--- src/rtl/keypad_scanner.sv ---
// 4x4 matrix keypad scanner: column scan, 2-flop row synchroniser, debounce, single-key encode.
// Define KEYPAD_REPEAT_EN to add an auto-repeat gap on keypad_pressed while a key is held.
module keypad_scanner #(
  parameter int SCAN_DIV     = 27000,
  parameter int SETTLE_CYC   = 8,
  parameter int DEBOUNCE_CYC = 270000,
  parameter int REPEAT_CYC   = 13500000
) (
  input  logic       clk,
  input  logic       rst_n,
  input  logic [3:0] row_in,
  output logic [3:0] col_out,
  output logic       keypad_pressed,
  output logic [4:0] key
);

  localparam int DW = (SCAN_DIV > 1) ? $clog2(SCAN_DIV) : 1;
  localparam int BW = $clog2(DEBOUNCE_CYC + 1);
  localparam logic [DW-1:0] SETTLE_V  = DW'(SETTLE_CYC);
  localparam logic [DW-1:0] DWELL_MAX = DW'(SCAN_DIV - 1);
  localparam logic [BW-1:0] DEB_LAST  = BW'(DEBOUNCE_CYC - 1);

  generate
    if (SETTLE_CYC >= SCAN_DIV || DEBOUNCE_CYC < 1 || REPEAT_CYC < 2) begin : g_bad_param
      $error("keypad_scanner: illegal parameter combination");
    end
  endgenerate

  typedef enum logic [1:0] {SCAN, DEBOUNCE, HELD, RELEASE} state_e;

  state_e          state_q, state_d;
  logic [3:0]      sync1_q, sync2_q;
  logic [1:0]      col_q, col_d;
  logic [DW-1:0]   dwell_q, dwell_d;
  logic [BW-1:0]   deb_q, deb_d;
  logic [3:0]      cand_q, cand_d;
  logic [4:0]      key_q, key_d;
  logic            pressed_q, pressed_d;
  logic [3:0]      rows, cand_pat;
  logic            row_ok, idle;
  logic [1:0]      row_idx;

`ifdef KEYPAD_REPEAT_EN
  localparam int RW = $clog2(REPEAT_CYC + 1);
  localparam logic [RW-1:0] REP_LAST = RW'(REPEAT_CYC - 1);
  logic [RW-1:0] rep_q, rep_d;
`endif

  assign rows           = sync2_q;
  assign idle           = (rows == 4'hF);
  assign cand_pat       = ~(4'b0001 << cand_q[3:2]);
  assign col_out        = ~(4'b0001 << col_q);
  assign keypad_pressed = pressed_q;
  assign key            = key_q;

  always_comb begin
    row_ok  = 1'b1;
    row_idx = 2'd0;
    case (rows)
      4'b1110: row_idx = 2'd0;
      4'b1101: row_idx = 2'd1;
      4'b1011: row_idx = 2'd2;
      4'b0111: row_idx = 2'd3;
      default: row_ok  = 1'b0;
    endcase
  end

  always_comb begin
    state_d   = state_q;
    col_d     = col_q;
    dwell_d   = dwell_q;
    deb_d     = deb_q;
    cand_d    = cand_q;
    key_d     = key_q;
    pressed_d = pressed_q;
`ifdef KEYPAD_REPEAT_EN
    rep_d     = rep_q;
`endif
    case (state_q)
      SCAN: begin
        if (dwell_q == SETTLE_V && row_ok) begin
          cand_d  = {row_idx, col_q};
          deb_d   = '0;
          dwell_d = '0;
          state_d = DEBOUNCE;
        end else if (dwell_q == DWELL_MAX) begin
          dwell_d = '0;
          col_d   = col_q + 2'd1;
        end else begin
          dwell_d = dwell_q + DW'(1);
        end
      end
      DEBOUNCE: begin
        if (rows == cand_pat) begin
          if (deb_q == DEB_LAST) begin
            state_d   = HELD;
            pressed_d = 1'b1;
            key_d     = {1'b0, cand_q};
`ifdef KEYPAD_REPEAT_EN
            rep_d     = '0;
`endif
          end else begin
            deb_d = deb_q + BW'(1);
          end
        end else begin
          state_d = SCAN;
          col_d   = col_q + 2'd1;
          dwell_d = '0;
        end
      end
      HELD: begin
        if (rows != cand_pat) begin
          // The idle cycle that exposes the release is the first of the debounce window.
          state_d   = RELEASE;
          deb_d     = idle ? BW'(1) : '0;
          pressed_d = 1'b1;
        end else begin
`ifdef KEYPAD_REPEAT_EN
          if (rep_q == REP_LAST) begin
            rep_d     = '0;
            pressed_d = 1'b0;
          end else begin
            rep_d     = rep_q + RW'(1);
            pressed_d = 1'b1;
          end
`endif
        end
      end
      RELEASE: begin
        if (idle) begin
          if (deb_q >= DEB_LAST) begin
            state_d   = SCAN;
            pressed_d = 1'b0;
            col_d     = col_q + 2'd1;
            dwell_d   = '0;
            deb_d     = '0;
          end else begin
            deb_d = deb_q + BW'(1);
          end
        end else if (rows == cand_pat) begin
          state_d = HELD;
          deb_d   = '0;
`ifdef KEYPAD_REPEAT_EN
          rep_d   = '0;
`endif
        end else begin
          deb_d = '0;
        end
      end
      default: state_d = SCAN;
    endcase
  end

  always_ff @(posedge clk or negedge rst_n) begin
    if (!rst_n) begin
      sync1_q   <= 4'hF;
      sync2_q   <= 4'hF;
      state_q   <= SCAN;
      col_q     <= 2'd0;
      dwell_q   <= '0;
      deb_q     <= '0;
      cand_q    <= 4'd0;
      key_q     <= 5'd31;
      pressed_q <= 1'b0;
    end else begin
      sync1_q   <= row_in;
      sync2_q   <= sync1_q;
      state_q   <= state_d;
      col_q     <= col_d;
      dwell_q   <= dwell_d;
      deb_q     <= deb_d;
      cand_q    <= cand_d;
      key_q     <= key_d;
      pressed_q <= pressed_d;
    end
  end

`ifdef KEYPAD_REPEAT_EN
  always_ff @(posedge clk or negedge rst_n) begin
    if (!rst_n) rep_q <= '0;
    else        rep_q <= rep_d;
  end
`endif

endmodule
--- config.mk ---
export PLATFORM = ihp-sg13g2
export DESIGN_NAME = keypad_scanner
export DESIGN_NICKNAME = d
export VERILOG_FILES = /design/src/rtl/keypad_scanner.sv
export SDC_FILE = /design/constraint.sdc
export NUM_CORES = 1
export LEC_CHECK = 0
export BUFFER_PORTS_ARGS = -buffer_cell sg13g2_buf_2
export CAP_MARGIN = 25
export CORE_UTILIZATION = 35
export DETAILED_ROUTE_END_ITERATION = 10
export GPL_TIMING_DRIVEN = 0
export SYNTH_ARGS = -nofsm -noshare
export SYNTH_HDL_FRONTEND = slang
export SYNTH_SLANG_ARGS = --single-unit
export TNS_END_PERCENT = 5
--- constraint.sdc ---
create_clock -name clk -period 2.5 [get_ports clk]
set_input_delay 0.375 -clock clk [delete_from_list [all_inputs] [get_ports clk]]
set_output_delay 0.375 -clock clk [all_outputs]
set_load 0.02 [all_outputs]
## Word-level counts from Yosys, hierarchy flattened

Index checks and enable logic that the tools add are counted.

- Flip-flop bits (word level): 56
- Latch bits: 0
- Bits in writable memories: 0
- Bits in read-only memories: 0
- Bits of input ports: 6
- Output and inout bits: 10
- Memories kept: 0

- Add/subtract/negate cells: 3
- Multipliers: 0
- Divide/modulo/power cells: 0
- $lt $le $gt $ge: 1
- Equal/unequal tests: 26
- Shift-type cells: 2
- Muxes and demuxes: 36
- Bitwise logic cells: 2
- Reductions and logical operators: 12

Operators with widths:

| cell | count |
|---|---|
| $mux W19 | 6 |
| $pmux W19 S4 | 1 |
| $mux W15 | 5 |
| $pmux W15 S3 | 1 |
| $mux W2 | 12 |
| $ne A2 B2 Y1 const B | 10 |
| $add A19 B1 Y19 const B | 1 |
| $eq A19 B19 Y1 const B | 1 |
| $ge A19 B19 Y1 const B | 1 |
| $eq A4 B4 Y1 const B | 4 |
| $add A15 B1 Y15 const B | 1 |
| $eq A15 B15 Y1 const B | 1 |
| $eq A15 B4 Y1 const B | 1 |
| $pmux W2 S3 | 2 |
| $reduce_and A6 Y1 | 2 |
| $ne A3 B3 Y1 const B | 3 |
| $not A4 Y4 | 2 |
| $pmux W2 S4 | 1 |
| $reduce_and A4 Y1 | 2 |
| $shl A1 B2 Y4 const A | 2 |
| $mux W1 | 7 |
| $reduce_bool A3 Y1 | 2 |
| $reduce_and A5 Y1 | 1 |
| $eq A2 B2 Y1 const B | 2 |
| other kinds (11) | 11 |

## Depth between registers and ports, before layout

Gate-level depths: netlist of the first run.

- Word-level depth: 6
- Depth in mapped cells: 10
- Depth with buffers taken out: 6

## Least setup slack after synthesis of the first run

No wires, ideal clock.

- Path type: reg2reg
- Start: register deb_q[0]
- End: register dwell_q[11]
- Setup time: 0.119 ns
- Arrival: 1.248 ns
- Required time: 2.381 ns
- Slack: 1.133 ns
- Cell stages (with the launch flop): 11
- Path buffers: 4
- Clock period less this slack: 1.367 ns
- Path through: dfrbpq_1 > and3_2 > and2_1 > buf_2 > and4_1 > buf_8 > o21ai_1 > buf_2 > and2_1 > buf_4 > a21o_1

- Cells in the longest elaborated chain, start to end: 3

Ends and longest elaborated chain:

| item | RTL line | RTL |
|---|---|---|
| start, declared | 35 | `logic [BW-1:0] deb_q, deb_d;` |
| start signal, assigned | 161 | `deb_q <= '0;` |
| start signal, assigned | 171 | `deb_q <= deb_d;` |
| $ge A19 B19 Y1 | 131 | `if (deb_q >= DEB_LAST) begin` |
| $ne A2 B2 Y1 (no source line) | -- |  |
| $reduce_and A4 Y1 (no source line) | -- |  |
| end signal, assigned | 170 | `dwell_q <= dwell_d;` |
| end, declared | 34 | `logic [DW-1:0] dwell_q, dwell_d;` |

No other way between the ends.
A chain may end at the register's enable or synchronous reset.

## Worst setup path after layout of the first run

- Start: register sync2_q[3], in the netlist rows[3]
- End: register deb_q[11]

- Cells in the longest elaborated chain, start to end: 6

Ends and longest elaborated chain:

| item | RTL line | RTL |
|---|---|---|
| start, declared | 32 | `logic [3:0] sync1_q, sync2_q;` |
| start signal, assigned | 167 | `sync2_q <= sync1_q;` |
| $eq A4 B3 Y1 / $eq A4 B4 Y1 (equally long branches) | 59 | `case (rows)` |
| $reduce_or A4 Y1 (no source line) | -- |  |
| $mux W1 | 59 |  |
| $logic_and A1 B1 Y1 | 81 | `if (dwell_q == SETTLE_V && row_ok) begin` |
| $ne A2 B2 Y1 (no source line) | -- |  |
| $reduce_and A4 Y1 (no source line) | -- |  |

Several ways; a longest one is shown, not always the timed one.

==> results of run 1 <==
flip-flops by register name (all words and copies together), names as in the netlist:
signal and flops:
cand_q 4, col_q 2, deb_q 19, dwell_q 15
key 5, keypad_pressed 1, rows 4, state_q 2
sync1_q 4
worst min-delay path by stage:
stage | startpoint | end | slack (ns) | cells past startpoint
after floorplan | sync1_q[0]$_DFF_PN1_ | rows[0]$_DFF_PN1_ | 0.18 | 0
after CTS | sync1_q[1]$_DFF_PN1_ | rows[1]$_DFF_PN1_ | 0.20 | 0
after global placement | sync1_q[1]$_DFF_PN1_ | rows[1]$_DFF_PN1_ | 0.18 | 0
final | sync1_q[1]$_DFF_PN1_ | rows[1]$_DFF_PN1_ | 0.20 | 0
after global routing | sync1_q[2]$_DFF_PN1_ | rows[2]$_DFF_PN1_ | 0.20 | 0
after detailed placement | sync1_q[1]$_DFF_PN1_ | rows[1]$_DFF_PN1_ | 0.18 | 0
cell families after synthesis:
| logic type | synth area share |
|---|---|
| compound gates | 0.194 |
| mux | 0.0173 |
| simple gates | 0.252 |
| buf+inv | 0.0898 |
| xor+xnor | 0.0115 |
| flops | 0.435 |
worst max-delay path, delay by kind of cell, from the launching register on:
family                 cells  cell delay, ns
flip-flops                 1            0.17
AND/OR/NAND/NOR            2            0.24
buffers and inverters      8            1.07
AO/OA/AOI/OAI              4            0.43
synthesized netlist by cell type, types with 9 or more instances:
cell type  instances  area [um^2]
nor2_1            18          131
a21o_1            15          191
nand3_1           23          209
and2_1            17          154
o21ai_1           58          526
nor3_1            12          109
a22oi_1           21          228
nand2_1           18          131
a21oi_1           26          236
nand4_1           11          120
dfrbpq_1          56         2740
nor2b_1            9         81.6
inv_1             40          218
layer usage:
layer	GRT usage	part of all wire	wire length, um
Metal5	0	0	0
Metal4	0.00111	0.038	445
Metal3	0.0931	0.47	5560
Metal2	0.141	0.49	5760
layout make-up:
type,instances,area share
Multi-Input combinational cell,295,0.439
Clock buffer,9,0.0192
Inverter,40,0.0319
Sequential cell,56,0.403
Timing Repair Buffer,49,0.0562
Buffer,25,0.0511
stage by stage:
step / hold slack [ns] / instance area (um^2)
after floorplan: 0.184 / 6300
after global placement: 0.184 / 6440
after CTS: 0.197 / 6810
after global routing: 0.201 / 6810
final: 0.196 / 6810
after detailed placement: 0.184 / 6680
power by group through the flow:
stage | clock network, W | logic, W | registers (W)
after floorplan | 0 | 0.000292 | 0.00142
after global placement | 0 | 0.000380 | 0.00145
after detailed placement | 0 | 0.000413 | 0.00145
after CTS | 0.000332 | 0.000415 | 0.00143
after global routing | 0.000361 | 0.000464 | 0.00145
final | 0.000320 | 0.000416 | 0.00144
==> results.yml, run 1 <==
status:
  outcome: "complete, no violations"
synthesis:
  synth-main-ff-cell: "dfrbpq_1"
  ys_seq_area_frac: 0.435
  synth-seq-cells: 56
  synth_area_um2: 6300
  syn_inst: 416
  ys_types: 36
  postSynthAreaPerCell_um2: 15.1
  yosysWarningCount: 1
  syn-num-nets: 422
clock_network:
  cts_tree: "built"
  numCtsBuffers: 9
  hold_buffers: 0
  ctsResizeCount: 0
  clk_latency_ns: 0.24
  cts-root-buf: "buf_4"
  clk_pin_slew_ns: 0.05
  cts_max_level: 3
  cts.sinks: 56
  cts_setup_buffers: 0
  clockBufferDepth: 2
setup_path:
  crit_chain: "buf_2 -> buf_1 -> nand2b_1 -> o21ai_1 -> a221oi_1 -> buf_2 -> buf_1 -> nor2b_1 -> buf_8 -> buf_1 -> buf_8 -> buf_1 -> o21ai_1 -> a22oi_1"
  reg2reg_depth: 14
  crit_path_end: "deb_q[11]$_DFFE_PN0P_"
  r2r_end: "deb_q[11]$_DFFE_PN0P_"
  slowest_stage: "buf_1"
  r2r_start: "rows[3]$_DFF_PN1_"
  worstPathMaxFanout: 8
  cp-start-kind: "register"
  critical_path_class: "reg -> reg"
  slowest_delay_ns: 0.19
  crit_path_start: "rows[3]$_DFF_PN1_"
  crit_path_end_kind: "register"
  arrival_ns: 2.14
  r2r_setup_slack_ns: 0.47
  path_common_cell: "buf_1"
  cp.required_ns: 2.61
floorplanning:
  tap_cells: 0
  ios: 16
  die_x_um: 169
  initial_core_util: 0.356
  die_y_um: 169
  num_rows: 35
  die-area_um2: 28600
  coreArea_um2: 17700
detailed_routing:
  wl_per_cell_um: 24.8
  drtIter0Drc: 131
  route.detailed.drc: 0
  routed_wl_um: 11800
  ant_nets: 0
  via_per_inst: 6.67
  vias: 3163
  drt_first_pass_iters: 4
power:
  seqPwrFrac: 0.661
  power.leakage_nw: 705
  ir_drop_v: 0.00288
  p_per_area_nw_per_um2: 319
  switching_power_w: 0.000510
  p_total_w: 0.00217
  comb_power_share: 0.192
  clkPwrFrac: 0.147
  cellInternalPower_w: 0.00166
  p_sw_frac: 0.235
place:
  hpwl_um: 9040
  place_ws_ns: 0.509
  dpl.cell_count: 465
  port-buffer-count: 15
  gp_routability_congestion: 0.479
timing:
  drv_fanout: 0
  fmax_mhz: 492
  finalSetupTns_ns: 0
  setup_viol: 0
  fin_crit_sh: 0.814
  final_max_slew_viol_count: 0
  slew_headroom: 0.844
  tightest_slew_ns: 0.391
  fin_worst_skew_ns: 0.00830
  worst_slack_ns: 0.466
  rsz0062_at_grt: "false"
  hold_violations: 0
  period_minus_slack_ns: 2.03
final_layout:
  area_growth_syn_to_layout_pct: 8.15
  finalNonFillerCells: 474
  multiInputGateArea_um2: 2990
  drive_gt1_frac: 0.110
  final_cell_mix: "o21ai_1, dfrbpq_1, inv_1, buf_1, a21oi_1"
  nets: 482
  area.sequential_um2: 2740
  antennaDiodeCount: 0
  fin_util: 0.385
  final.fill_count: 1160
  layout_commonest_cell: "o21ai_1"
global_routing:
  grt_antenna_before_repair: 0
  grt-ovfl-total: 0
  first_global_vias: 3187
  grt_max_degree: 9
  grt_pass1_wl_um: 19400
  gr-usage-all-layers: 0.0574
run:
  maxCapViolations: 0
min_path:
  min_path_type: "reg -> reg"
No activity file was read; power rests on OpenSTA's default activity.
==> run 2, diff against run 1 <==
clock period = 1.7 ns   (was 2.5 ns; I/O delays follow)
==> run 2 against run 1 <==
Routed wire length up 1.3%. Core utilization increased by 0.94 points. Non-clock buffer count rose by 4.
==> results.yml, run 2 (synthesis results as in run 1) <==
status:
  outcome: "complete, no violations"
setup_path:
  slowest_delay_ns: 0.17
  cp.required_ns: 1.81
  crit_buf_inv: 8
  r2r_start: "rows[3]$_DFF_PN1_"
  cp-start-kind: "register"
  crit_path_start: "rows[3]$_DFF_PN1_"
  slowest_stage: "dfrbpq_1"
  crit_chain: "buf_2 -> buf_8 -> nand2b_1 -> o21ai_1 -> a221oi_1 -> buf_2 -> buf_4 -> nor2b_2 -> buf_8 -> buf_4 -> buf_8 -> buf_4 -> o21ai_1 -> a22oi_1"
  crit_family: "buffers and inverters"
  worstPathMaxFanout: 8
  arrival_ns: 1.72
  critical_path_class: "reg -> reg"
  crit_path_end_kind: "register"
detailed_routing:
  ant_nets: 0
  route.metal4.wl_um: 685
  routed_wl_um: 11900
  wl_metal2_um: 5640
  via_per_inst: 6.72
  wl_per_cell_um: 24.9
  drtIter0Drc: 151
  drt_first_pass_iters: 4
  route.detailed.drc: 0
  vias: 3211
  dr_wl_metal3_um: 5600
final_layout:
  nets: 486
  largest_reg_flops: 19
  top_register: "deb_q"
  final_cell_area_um2: 6980
  area_growth_syn_to_layout_pct: 10.8
  layout_commonest_cell: "o21ai_1"
  final_cell_mix: "o21ai_1, dfrbpq_1, inv_1"
  antennaDiodeCount: 0
  drive_gt1_frac: 0.157
  fin_util: 0.394
place:
  place_area_um2: 6680
  hpwl_um: 9040
  gp_routability_congestion: 0.479
  port-buffer-count: 15
timing:
  final_max_slew_viol_count: 0
  fin_worst_skew_ns: 0.00835
  hold_violations: 0
  drv_fanout: 0
  slew_headroom: 0.879
  tightest_slew_ns: 0.302
  setup_viol: 0
  fin_crit_sh: 0.947
  rsz0062_at_grt: "true"
  period_minus_slack_ns: 1.61
  fmax_mhz: 621
floorplanning:
  num_rows: 35
  ios: 16
  initial_core_util: 0.356
  die_x_um: 169
  die-area_um2: 28600
  coreArea_um2: 17700
  tap_cells: 0
  die_y_um: 169
global_routing:
  grt_antenna_before_repair: 0
  first_global_vias: 3187
  gr-usage-all-layers: 0.0577
  grt_max_degree: 9
  grt_pass1_wl_um: 19500
  grt-ovfl-total: 0
clock_network:
  numCtsBuffers: 9
  clockBufferDepth: 2
  cts_tree: "built"
  clk_pin_slew_ns: 0.05
  cts.sinks: 56
  cts_max_level: 3
  hold_buffers: 0
  clk_latency_ns: 0.24
  cts-root-buf: "buf_4"
run:
  maxCapViolations: 0
min_path:
  hp-start: "row_in[0]"
  min_path_type: "in -> reg"
power:
  ir_drop_v: 0.00463
  p_per_area_nw_per_um2: 461
  p_total_w: 0.00322
  power.leakage_nw: 701
==> run 2: cell types whose count changed in the layout (fill, tap and decap cells not counted), moves of 3 or more <==
cell / change
buf_1: -13
dfrbpq_2: +3
buf_8: +4
dfrbpq_1: -3
buf_4: +6
buf_2: +7
==> run 2: final cells by class <==
| type | count | area (um^2) |
|---|---|---|
| Buffer | 25 | 350 |
| Timing Repair Buffer | 53 | 532 |
| Sequential cell | 56 | 2750 |
| Multi-Input combinational cell | 295 | 3000 |
| Inverter | 40 | 218 |
| Fill cell | 1139 | 10700 |
| Clock buffer | 9 | 131 |
==> run 2: repair_timing <==
item	4_1_cts	5_1_grt
pin swaps	1	6
resized for setup	16	20
endpoints found under the hold margin	0	0
gates cloned	0	0
setup buffers	2	2
setup endpoints to repair	30	34
==> run 2: path summary, 6_finish.rpt <==
check,endpoint,cells after the start,slack [ns]
worst max-delay path,deb_q[11]$_DFFE_PN0P_,14,0.09
worst min-delay path,sync1_q[0]$_DFF_PN1_,2,0.12
worst max register to register,deb_q[11]$_DFFE_PN0P_,14,0.09
worst min register to register,rows[1]$_DFF_PN1_,0,0.20
max in group asynchronous,sync1_q[2]$_DFF_PN1_,5,0.74
min in group asynchronous,dwell_q[7]$_DFFE_PN0P_,2,0.32
==> run 2: worst register-to-register path, delay by kind of cell, from the launching register on <==
kind                   cells  stage delay, ns
AOI/OAI and AO/OA          4            0.38
buffers and inverters      8            0.78
DFF                        1            0.17
and+or+nand+nor            2            0.15
==> run 2: power breakdown <==
part           switching (W)  total, W  internal [W]
registers           0.000132   0.00211       0.00198
clock network       0.000277  0.000473      0.000196
logic               0.000349  0.000631      0.000282
==> run 2: stage by stage <==
stage	instances	setup WS, ns	TNS (ns)	hold WS [ns]
floorplan	416	0.333	0	0.184
global route	478	-0.0270	-0.0654	0.0886
detailed placement	465	-0.291	-3.90	0.184
finish	478	0.0900	0	0.120
CTS	476	-0.00485	-0.00485	0.103
global placement	431	0.0875	0	0.184
==> run 2: per-layer routing <==
metal,share of wire,track usage,vias to the layer above
Metal3,0.47,0.0932,123
Metal2,0.47,0.142,1443
Metal5,0,0,-
Metal4,0.057,0.00111,0
Metal1,-,-,1645
